$ cat config.mk
export PLATFORM = asap7
export DESIGN_NAME = fetch_queue
export DESIGN_NICKNAME = d
export VERILOG_FILES = /design/src/rtl/fetch_queue.sv
export SDC_FILE = /design/constraint.sdc
export NUM_CORES = 1
export LEC_CHECK = 0
export ABC_CLOCK_PERIOD_IN_PS = 682
export BUFFER_PORTS_ARGS = -buffer_cell BUFx2_ASAP7_75t_R
export CAP_MARGIN = 30
export CORE_MARGIN = 1.5
export CORE_UTILIZATION = 42
export CORNER = BC
export DETAILED_ROUTE_END_ITERATION = 16
export GPL_ROUTABILITY_DRIVEN = 0
export PLACE_DENSITY_LB_ADDON = 0.2
export RECOVER_POWER = 50
export SYNTH_ARGS = -nofsm -noshare
export SYNTH_HDL_FRONTEND = slang
export SYNTH_SLANG_ARGS = --single-unit
$ cat constraint.sdc
# times in ps, capacitances in fF
create_clock -name clk -period 682 [get_ports clk]
set_input_delay 136.4 -clock clk [delete_from_list [all_inputs] [get_ports clk]]
set_output_delay 136.4 -clock clk [all_outputs]
set_load 10 [all_outputs]
$ cat src/rtl/fetch_queue.sv
// Instruction fetch queue: DEPTH-entry FIFO of {pc, instr} between fetch and decode.
// Optional same-cycle bypass of an empty queue is enabled by defining FQ_BYPASS_EN.
module fetch_queue #(
  parameter int DEPTH  = 4,
  parameter int ADDR_W = 2
) (
  input  logic              clk,
  input  logic              rst,
  input  logic              imem_valid,
  input  logic [31:0]       imem_instr,
  input  logic [31:0]       imem_pc,
  output logic              imem_ready,
  input  logic              flush,
  output logic              id_valid,
  output logic [31:0]       id_instr,
  output logic [31:0]       id_pc,
  output logic [23:0]       id_imm,
  input  logic              id_ready,
  output logic [ADDR_W:0]   count
);

  localparam logic [ADDR_W:0]   CNT_ZERO = {(ADDR_W+1){1'b0}};
  localparam logic [ADDR_W:0]   CNT_ONE  = (ADDR_W+1)'(1);
  localparam logic [ADDR_W:0]   CNT_FULL = (ADDR_W+1)'(DEPTH);
  localparam logic [ADDR_W-1:0] PTR_ZERO = {ADDR_W{1'b0}};
  localparam logic [ADDR_W-1:0] PTR_ONE  = ADDR_W'(1);

  logic [31:0]       instr_mem [DEPTH];
  logic [31:0]       pc_mem    [DEPTH];
  logic [ADDR_W-1:0] rd_ptr;
  logic [ADDR_W-1:0] wr_ptr;
  logic              push;
  logic              pop;
  logic              bypass;

  // Head presentation, handshake qualification and optional empty-queue bypass
  always_comb begin
    imem_ready = (count != CNT_FULL);
    id_valid   = (count != CNT_ZERO);
    id_instr   = instr_mem[rd_ptr];
    id_pc      = pc_mem[rd_ptr];
    bypass     = 1'b0;
`ifdef FQ_BYPASS_EN
    if ((count == CNT_ZERO) && imem_valid && !flush) begin
      bypass   = 1'b1;
      id_valid = 1'b1;
      id_instr = imem_instr;
      id_pc    = imem_pc;
    end else begin
      bypass   = 1'b0;
    end
`endif
    // A bypassed entry taken by decode is never written into storage
    pop  = (count != CNT_ZERO) & id_ready & ~flush;
    push = imem_valid & imem_ready & ~flush & ~(bypass & id_ready);
  end

  assign id_imm = id_instr[23:0];

  // Entry storage: cleared on reset, untouched by flush
  always_ff @(posedge clk or posedge rst) begin
    if (rst) begin
      for (int i = 0; i < DEPTH; i++) begin
        instr_mem[i] <= 32'h0000_0000;
        pc_mem[i]    <= 32'h0000_0000;
      end
    end else if (push) begin
      instr_mem[wr_ptr] <= imem_instr;
      pc_mem[wr_ptr]    <= imem_pc;
    end else begin
      instr_mem[wr_ptr] <= instr_mem[wr_ptr];
      pc_mem[wr_ptr]    <= pc_mem[wr_ptr];
    end
  end

  // Pointers and occupancy; flush outranks push and pop
  always_ff @(posedge clk or posedge rst) begin
    if (rst) begin
      rd_ptr <= PTR_ZERO;
      wr_ptr <= PTR_ZERO;
      count  <= CNT_ZERO;
    end else if (flush) begin
      rd_ptr <= PTR_ZERO;
      wr_ptr <= PTR_ZERO;
      count  <= CNT_ZERO;
    end else begin
      if (push) begin
        wr_ptr <= wr_ptr + PTR_ONE;
      end else begin
        wr_ptr <= wr_ptr;
      end
      if (pop) begin
        rd_ptr <= rd_ptr + PTR_ONE;
      end else begin
        rd_ptr <= rd_ptr;
      end
      case ({push, pop})
        2'b10:   count <= count + CNT_ONE;
        2'b01:   count <= count - CNT_ONE;
        default: count <= count;
      endcase
    end
  end

endmodule
==> impl_metrics.env, run 1 <==
export IMPL_fin_setup_tns_ps=0
export IMPL_start_kind="flop"
export IMPL_grt_pass1_wl_um=7299
export IMPL_area_growth_pct=11.63
export IMPL_routed_wl_um=4731
export IMPL_synth_ff_type="DFFASRHQNx1"
export IMPL_cts_buffers=16
export IMPL_hold_ws_ps=47.56
export IMPL_vias=14620
export IMPL_drive_gt1_frac=0.2555
export IMPL_cp_end_kind="output pin"
export IMPL_drc_errors=0
export IMPL_wl_per_cell_um=2.397
export IMPL_synth_top_cell_area_share=0.4851
export IMPL_use_m4=0.01683
export IMPL_nets=1873
export IMPL_gr_usage_m2=0.2190
export IMPL_synth_commonest_cells="263 x DFFASRHQNx1, 214 x AO21x1, 201 x INVx1, 199 x AND3x1, 172 x AO21x2"
export IMPL_hp_class="reg -> reg"
export IMPL_skew_ps=6.684
export IMPL_ctsResizeCount=0
export IMPL_cp_required_ps=546
export IMPL_criticalPathCategory="reg -> out"
export IMPL_min_period_ps=477.5
export IMPL_die_area_um2=631.0
export IMPL_cts_sinks=263
export IMPL_num_rows=81
export IMPL_clk_latency_ps=66
export IMPL_postCtsHoldBufs=0
export IMPL_numPortBuffers=161
export IMPL_die_height_um=25.12
export IMPL_grt_max_degree=117
export IMPL_ios=162
export IMPL_antenna_left=0
export IMPL_arrival_ps=341
export IMPL_ys_top_cells_by_area="DFFASRHQNx1 49%, AO21x1 9.1%, AO21x2 8.5%"
export IMPL_failed_checks="capacitance limit, slew limit"
export IMPL_fmax_mhz=2094
export IMPL_coreArea_um2=483.0
export IMPL_yosys_warnings=1
export IMPL_synth_area_um2=205.5
export IMPL_grt_pass1_vias=12930
export IMPL_postCtsSetupRepairBufs=0
export IMPL_cts_buffer_depth=3
export IMPL_top_usage_layer="M2"
export IMPL_yosysMostFrequentCell="DFFASRHQNx1"
export IMPL_grt_overflow_total=0
export IMPL_avgSynthCellArea_um2=0.1379
export IMPL_setup_viol=0
export IMPL_slew_headroom=-0.4818
export IMPL_period_share=0.7001
export IMPL_ir_drop_mv=4.456
export IMPL_ys_seq_area_frac=0.4851
export IMPL_start_util=0.4255
export IMPL_htree_num_levels=1
export IMPL_gr_usage_m3=0.1747
export IMPL_drtIter0Drc=396
export IMPL_synth_largest_area_cell="DFFASRHQNx1"
export IMPL_maxCapViolCount=1
export IMPL_hold_viol=0
export IMPL_vias_per_cell=7.404
export IMPL_grtUsageTotal=0.08793
export IMPL_dpl_hpwl_um=2758
export IMPL_slew_viol_final=117
export IMPL_crit_fanout=34
export IMPL_cts_tree="done"
export IMPL_power_density_nw_per_um2=8839
export IMPL_tightestPinTransition_ps=474.2
export IMPL_netlist_instances=1490
export IMPL_diodes=0
export IMPL_drtPass1Iterations=4
export IMPL_ys_ff_latch=263
export IMPL_clock_root_buffer="BUFx8"
export IMPL_synth_async_sr_flop_share=1.000
export IMPL_clkTransAtPathRegs_ps=14
export IMPL_synth_cell_types=25
export IMPL_rsz0062_at_grt="no"
export IMPL_outcome="complete, but fails checks"
export IMPL_die_w_um=25.12
export IMPL_p_leak_nw=104.9
[registers in the layout (all words and copies together) (netlist names)]
signal and count:
count 3, instr_mem 128, pc_mem 128, rd_ptr 2, wr_ptr 2
[metrics by stage]
step / setup WS [ps] / area (µm²) / total power, mW / std cells / util
floorplan: 44.68 / 217.0 / 1.493 / 1752 / -
global placement: 284.8 / 222.0 / 1.582 / 1943 / 0.4596
detailed placement: 284.6 / 223.3 / 1.590 / 1947 / 0.4623
CTS: 212.2 / 229.3 / 2.034 / 1973 / 0.4748
global route: 196.2 / 229.4 / 2.093 / 1974 / 0.4750
finish: 204.5 / 229.4 / 2.028 / 1974 / 0.4750
[metal layers]
layer / vias up / wire length [µm]
M7: - / 0
M6: 0 / 0
M5: 0 / 153
M4: 122 / 398
M3: 848 / 2285
M2: 8362 / 1893
M1: 5283 / -
[logic make-up after synthesis]
family	Yosys count	share of synthesized area
compound gates	523	0.2550
buf+inv	355	0.1100
simple gates	345	0.1474
flops	263	0.4851
xor+xnor	3	0.002341
other cells	1	0.0002128
[layout make-up]
class                           instances  area, µm²
Clock buffer                           23      5.817
Tap cell                              162      4.724
Fill cell                            2550      253.6
Inverter                              203      8.894
Multi-Input combinational cell        871      83.18
Tie cell                              263      11.50
Sequential cell                       263      99.70
Timing Repair Buffer                  186      15.37
Clock inverter                          3     0.2333
[critical path: stages (launching register included)]
cell	delay, ps
DFFASRHQNx1	43
INVx1	64
BUFx3	50
OA211x2	50
AO21x1	18
BUFx2	26
[cells in the final DEF (no fill, tap or decap), types with 8 or more instances in the layout]
master         n
AND3x1       199
AO21x1       214
AO21x2       172
AOI21x1       66
BUFx16f       19
BUFx2        169
BUFx3          9
DFFASRHQNx1  263
INVx1        202
NAND2x1       65
NOR2x1        65
OA211x2       66
OR3x1          8
TIEHIx1      263
[final timing paths]
| kind | slack [ps] | end | from | depth (start not counted) |
|---|---|---|---|---|
| max | 205 | id_instr[25] | rd_ptr[1] | 5 |
| min | 48 | instr_mem[104] | instr_mem[104] | 2 |
| max reg2reg | 341 | pc_mem[0] | count[0] | 5 |
| min reg2reg | 48 | instr_mem[104] | instr_mem[104] | 2 |
| max in group asynchronous | 358 | pc_mem[59] | rst | 3 |
| min in group asynchronous | 91 | instr_mem[21] | rst | 2 |
[report_power, final]
group / leakage [nW] / switching (mW) / internal [mW] / total (mW)
registers: 29.3 / 0.106 / 0.722 / 0.828
clock network: 5.85 / 0.209 / 0.238 / 0.446
logic: 69.8 / 0.444 / 0.310 / 0.753
Power figures use the tool's default switching activity.
==> inputs of run 2 (changes only) <==
ABC_CLOCK_PERIOD_IN_PS = 475   (was 682)
clock period = 475 ps   (was 682 ps; I/O delays follow)
==> run 2 against run 1 <==
Critical path type unchanged. The run still ends with capacitance limit, slew limit unresolved. Final area increased by 0.15%. Clock power increased by 49%. Via count increased by 0.62%. Sequential cell count unchanged. Clock-buffer cell count increased by 2. Wire length increased by 0.53%. Sequential share of layout area decreased by 0.066 points. Core utilization increased by 0.072 points.
==> impl_metrics.env, run 2 (synthesized netlist as in run 1, its figures left out) <==
export IMPL_vias_per_cell=7.416
export IMPL_die_area_um2=631.0
export IMPL_ios=162
export IMPL_crit_chain="BUFx2 -> NAND2x1 -> OA211x2 -> AO21x1 -> BUFx2"
export IMPL_htree_num_levels=1
export IMPL_fin_setup_tns_ps=0
export IMPL_m4WireLength_um=468
export IMPL_cp_required_ps=380
export IMPL_cts_sinks=263
export IMPL_rr_endpoint="instr_mem[28]"
export IMPL_postCtsSetupRepairBufs=0
export IMPL_crit_fanout=34
export IMPL_ctsResizeCount=0
export IMPL_setup_viol=0
export IMPL_crit_end="id_imm[7]"
export IMPL_cts_tree="done"
export IMPL_r2r_start="count[0]"
export IMPL_tightestPinTransition_ps=520.4
export IMPL_maxCapViolCount=1
export IMPL_drtPass1Iterations=4
export IMPL_criticalPathCategory="reg -> out"
export IMPL_layout_common_cells="263 x DFFASRHQNx1, 263 x TIEHIx1, 214 x AO21x1"
export IMPL_diodes=0
export IMPL_nets=1880
export IMPL_start_util=0.4255
export IMPL_crit_cells=5
export IMPL_drc_errors=0
export IMPL_ir_drop_mv=5.326
export IMPL_die_height_um=25.12
export IMPL_clk_latency_ps=65
export IMPL_num_rows=81
export IMPL_period_share=0.8866
export IMPL_crit_family="buffers and inverters"
export IMPL_critPathLaunch="rd_ptr[0]"
export IMPL_rsz0062_at_grt="no"
export IMPL_wl_m2_um=1862
export IMPL_power_density_nw_per_um2=12780
export IMPL_min_period_ps=421.1
export IMPL_clkTransAtPathRegs_ps=14
export IMPL_crit_path_max_incr_delay_ps=89
export IMPL_cp_end_kind="output pin"
export IMPL_fmax_mhz=2375
export IMPL_area_growth_pct=11.80
export IMPL_reg2reg_setup_slack_ps=89
export IMPL_hp_class="in -> reg"
export IMPL_clock_root_buffer="BUFx8"
export IMPL_grt_overflow_total=0
export IMPL_skew_ps=6.127
export IMPL_slew_viol_final=155
export IMPL_vias=14710
export IMPL_grt_max_degree=90
export IMPL_m3_length_um=2287
export IMPL_grt_pass1_wl_um=7309
export IMPL_post_route_util=0.4757
export IMPL_hold_ws_ps=39.51
export IMPL_slew_headroom=-0.6263
export IMPL_arrival_ps=326
export IMPL_grtUsageTotal=0.08787
export IMPL_cts_buffers=16
export IMPL_hold_viol=0
export IMPL_slowest_stage="DFFASRHQNx1"
export IMPL_failed_checks="capacitance limit, slew limit"
export IMPL_wl_per_cell_um=2.398
export IMPL_outcome="complete, but fails checks"
export IMPL_postCtsHoldBufs=0
export IMPL_coreArea_um2=483.0
export IMPL_path_buf_inv=2
export IMPL_rr_worst_depth=5
export IMPL_drtIter0Drc=376
export IMPL_die_w_um=25.12
export IMPL_grt_pass1_vias=13150
export IMPL_nFillCells=2583
export IMPL_cp_common_cell="BUFx2"
export IMPL_antenna_left=0
export IMPL_p_leak_nw=105.1
export IMPL_dpl_hpwl_um=2778
export IMPL_cts_buffer_depth=3
export IMPL_top_regs="instr_mem: 128 flops, pc_mem: 128 flops, count: 3 flops"
export IMPL_numPortBuffers=161
export IMPL_start_kind="flop"
export IMPL_top_layer_used="M5"
export IMPL_routed_wl_um=4756
export IMPL_drive_gt1_frac=0.2597
-- run 2: cell count changes in the layout (fill, tap and decap cells not counted), sizes merged --
| cell | change |
|---|---|
| BUF | +9 |
-- run 2: area by class of cell --
| cell class | instances | area (µm²) | share of cell area |
|---|---|---|---|
| tie cells | 263 | 11.50 | 0.05007 |
| clock inverters | 3 | 0.2479 | 0.001079 |
| inverters | 203 | 8.908 | 0.03877 |
| clock buffers | 25 | 6.182 | 0.02691 |
| flip-flops and latches | 263 | 99.70 | 0.4339 |
| multi-input cells | 871 | 83.18 | 0.3620 |
| repair buffers | 193 | 15.32 | 0.06669 |
| well taps | 162 | 4.724 | 0.02056 |
-- run 2: worst min-delay path by stage --
stage	from	endpoint	slack, ps	depth (start not counted)
2_1_floorplan	instr_mem[101]	instr_mem[101]	46	2
3_3_place_gp	pc_mem[119]	pc_mem[119]	47	2
3_5_place_dp	instr_mem[123]	instr_mem[123]	47	2
4_1_cts	flush	count[1]	37	2
5_1_grt	flush	count[1]	36	2
6_report	flush	count[1]	40	2
-- run 2: worst reg2reg max path: cells and delay by family (launching register included) --
| family | cells | stage delay (ps) |
|---|---|---|
| and+or+nand+nor | 2 | 178 |
| DFF | 1 | 67 |
| AOI/OAI and AO/OA | 2 | 53 |
| buffers and inverters | 1 | 71 |
-- run 2: layer usage --
layer | GRT usage | up-vias
M7 | 0 | -
M6 | 0 | 0
M5 | 0.01906 | 0
M4 | 0.01960 | 124
M3 | 0.1769 | 907
M2 | 0.2148 | 8376
M1 | - | 5299
-- run 2: where the power goes --
part	internal (mW)	leakage (nW)	switching, mW	total [mW]
sequential	1.04	29.3	0.153	1.19
clock	0.363	6.21	0.302	0.665
combinational	0.443	69.6	0.639	1.08
-- run 2: through the flow --
step	power (mW)	cells	worst slack (ps)	cell area, µm²
after floorplan	2.137	1752	133.7	217.0
after global placement	2.274	1952	151.8	222.9
after detailed placement	2.281	1952	151.6	222.9
after CTS	2.943	1980	80.70	229.3
after global routing	3.025	1983	40.71	229.8
final	2.936	1983	53.88	229.8
==> inputs of run 3 (changes only) <==
CORE_ASPECT_RATIO = 0.5   (was unset)
==> run 3 against run 2 <==
Total power is 2.4% lower. Sequential power hardly changed. Final area is 0.66% lower. The flow still finishes with violations (capacitance limit, slew limit). Die area is 1.3% higher. First-iteration DRC count is 11% higher. Register-to-register slack better by 56 ps. Clock-buffer cell count is 4 lower. Worst setup slack worse by 7.0 ps. Non-clock buffer count is 8 lower. Critical path depth stayed put.
==> impl_metrics.env, run 3 (synthesized netlist as in run 1, its figures left out) <==
export IMPL_outcome="complete, but fails checks"
export IMPL_failed_checks="capacitance limit, slew limit"
export IMPL_arrival_ps=333
export IMPL_cts_tree="done"
export IMPL_grtUsageTotal=0.08507
export IMPL_period_share=0.9013
export IMPL_cp_end_kind="output pin"
export IMPL_ir_drop_mv=5.036
export IMPL_criticalPathCategory="reg -> out"
export IMPL_hp_class="in -> reg"
export IMPL_skew_ps=5.309
export IMPL_vias=14340
export IMPL_wl_per_cell_um=2.372
export IMPL_die_area_um2=639.1
export IMPL_grt_overflow_total=0
export IMPL_start_kind="flop"
export IMPL_area_growth_pct=11.06
export IMPL_cts_buffers=14
export IMPL_dpl_hpwl_um=2676
export IMPL_drc_errors=0
export IMPL_path_buf_inv=2
export IMPL_min_period_ps=428.1
export IMPL_cts_buffer_depth=3
export IMPL_slew_headroom=-0.7305
export IMPL_nFillCells=2598
export IMPL_drive_gt1_frac=0.2551
export IMPL_gr_usage_m3=0.1755
export IMPL_drtIter0Drc=416
export IMPL_pre_cts_slack_ps=165.7
export IMPL_fmax_mhz=2336
export IMPL_tightestPinTransition_ps=553.7
export IMPL_min_delay_path_depth=2
export IMPL_die_w_um=34.28
export IMPL_fin_setup_tns_ps=0
export IMPL_gr_usage_m2=0.2060
export IMPL_m4WireLength_um=321
export IMPL_top_regs="instr_mem: 128 flops, pc_mem: 128 flops, count: 3 flops"
export IMPL_grt_max_degree=117
export IMPL_slowest_stage="DFFASRHQNx1"
export IMPL_use_m4=0.01457
export IMPL_seq_area_um2=99.70
export IMPL_power_density_nw_per_um2=12560
export IMPL_rr_worst_depth=5
export IMPL_m3_length_um=2261
export IMPL_slew_viol_final=88
export IMPL_dpl_cell_area_um2=222.9
export IMPL_p_total_mw=2.867
export IMPL_grt_pass1_vias=12670
export IMPL_num_rows=57
export IMPL_top_usage_layer="M2"
export IMPL_crit_fanout=116
export IMPL_p_leak_nw=105.1
export IMPL_start_util=0.4271
export IMPL_rsz0062_at_grt="no"
export IMPL_postCtsSetupRepairBufs=0
export IMPL_ctsResizeCount=0
export IMPL_setup_viol=0
export IMPL_clock_root_buffer="BUFx8"
export IMPL_postCtsHoldBufs=0
export IMPL_antenna_left=0
export IMPL_crit_cells=5
export IMPL_crit_path_max_incr_delay_ps=55
export IMPL_crit_chain="BUFx6f -> NAND2x1 -> OA211x2 -> AO21x1 -> BUFx2"
export IMPL_stdcell_area_um2=228.3
export IMPL_die_height_um=18.64
export IMPL_crit_family="buffers and inverters"
export IMPL_vias_per_cell=7.354
export IMPL_coreArea_um2=481.2
export IMPL_post_route_util=0.4744
export IMPL_hold_viol=0
export IMPL_wl_m2_um=1866
export IMPL_grt_pass1_wl_um=7102
export IMPL_maxCapViolCount=1
export IMPL_numPortBuffers=161
export IMPL_layout_common_cells="263 x DFFASRHQNx1, 263 x TIEHIx1, 214 x AO21x1"
export IMPL_clk_latency_ps=63
export IMPL_routed_wl_um=4626
export IMPL_ios=162
export IMPL_multi_input_area_um2=83.15
export IMPL_htree_num_levels=1
export IMPL_setup_ws_ps=46.89
export IMPL_cp_required_ps=380
export IMPL_nets=1870
export IMPL_diodes=0
export IMPL_clkTransAtPathRegs_ps=18
export IMPL_drtPass1Iterations=4
export IMPL_cts_sinks=263
run 3: changes by cell type in the layout (fill, tap and decap cells not counted), sizes merged:
| cell | change |
|---|---|
| BUF | -12 |
| INV | -2 |
run 3: final timing paths:
check                                     from             end  slack (ps)
worst max-delay path                 rd_ptr[0]       id_pc[18]          47
worst min-delay path                     flush        count[0]          40
worst max register to register        count[0]   instr_mem[10]         144
worst min register to register  instr_mem[107]  instr_mem[107]          47
max in group asynchronous                  rst  instr_mem[112]          68
min in group asynchronous                  rst      pc_mem[13]         171
run 3: power by group:
group / switching, mW / leakage, nW / total [mW] / internal (mW)
registers: 0.152 / 29.3 / 1.19 / 1.03
logic: 0.633 / 70.5 / 1.08 / 0.445
clock network: 0.289 / 5.30 / 0.602 / 0.313
run 3: routing by layer:
layer	vias up	part of all wire
M5	2	0.038
M3	748	0.49
M1	5275	-
M4	166	0.069
M6	0	0
M2	8150	0.40
M7	-	0
run 3: layout make-up:
class | instances | share of cell area
clock inverter | 1 | 0.0004471
tie | 263 | 0.05040
timing repair buffer | 185 | 0.06739
multi-input combinational | 871 | 0.3643
clock buffer | 21 | 0.02338
tap | 143 | 0.01827
sequential | 263 | 0.4368
inverter | 203 | 0.03903
run 3: worst reg2reg max path: cells and delay by family (launching register included):
kind            cells  stage delay, ps
compound gates      2              43
buf+inv             1              89
flops               1              68
simple gates        2             115
run 3: per-stage QoR:
stage	cells	hold slack [ps]
after floorplan	1752	46.17
after global placement	1922	47.35
after detailed placement	1926	47.50
after CTS	1948	37.87
after global routing	1950	36.57
final	1950	40.49
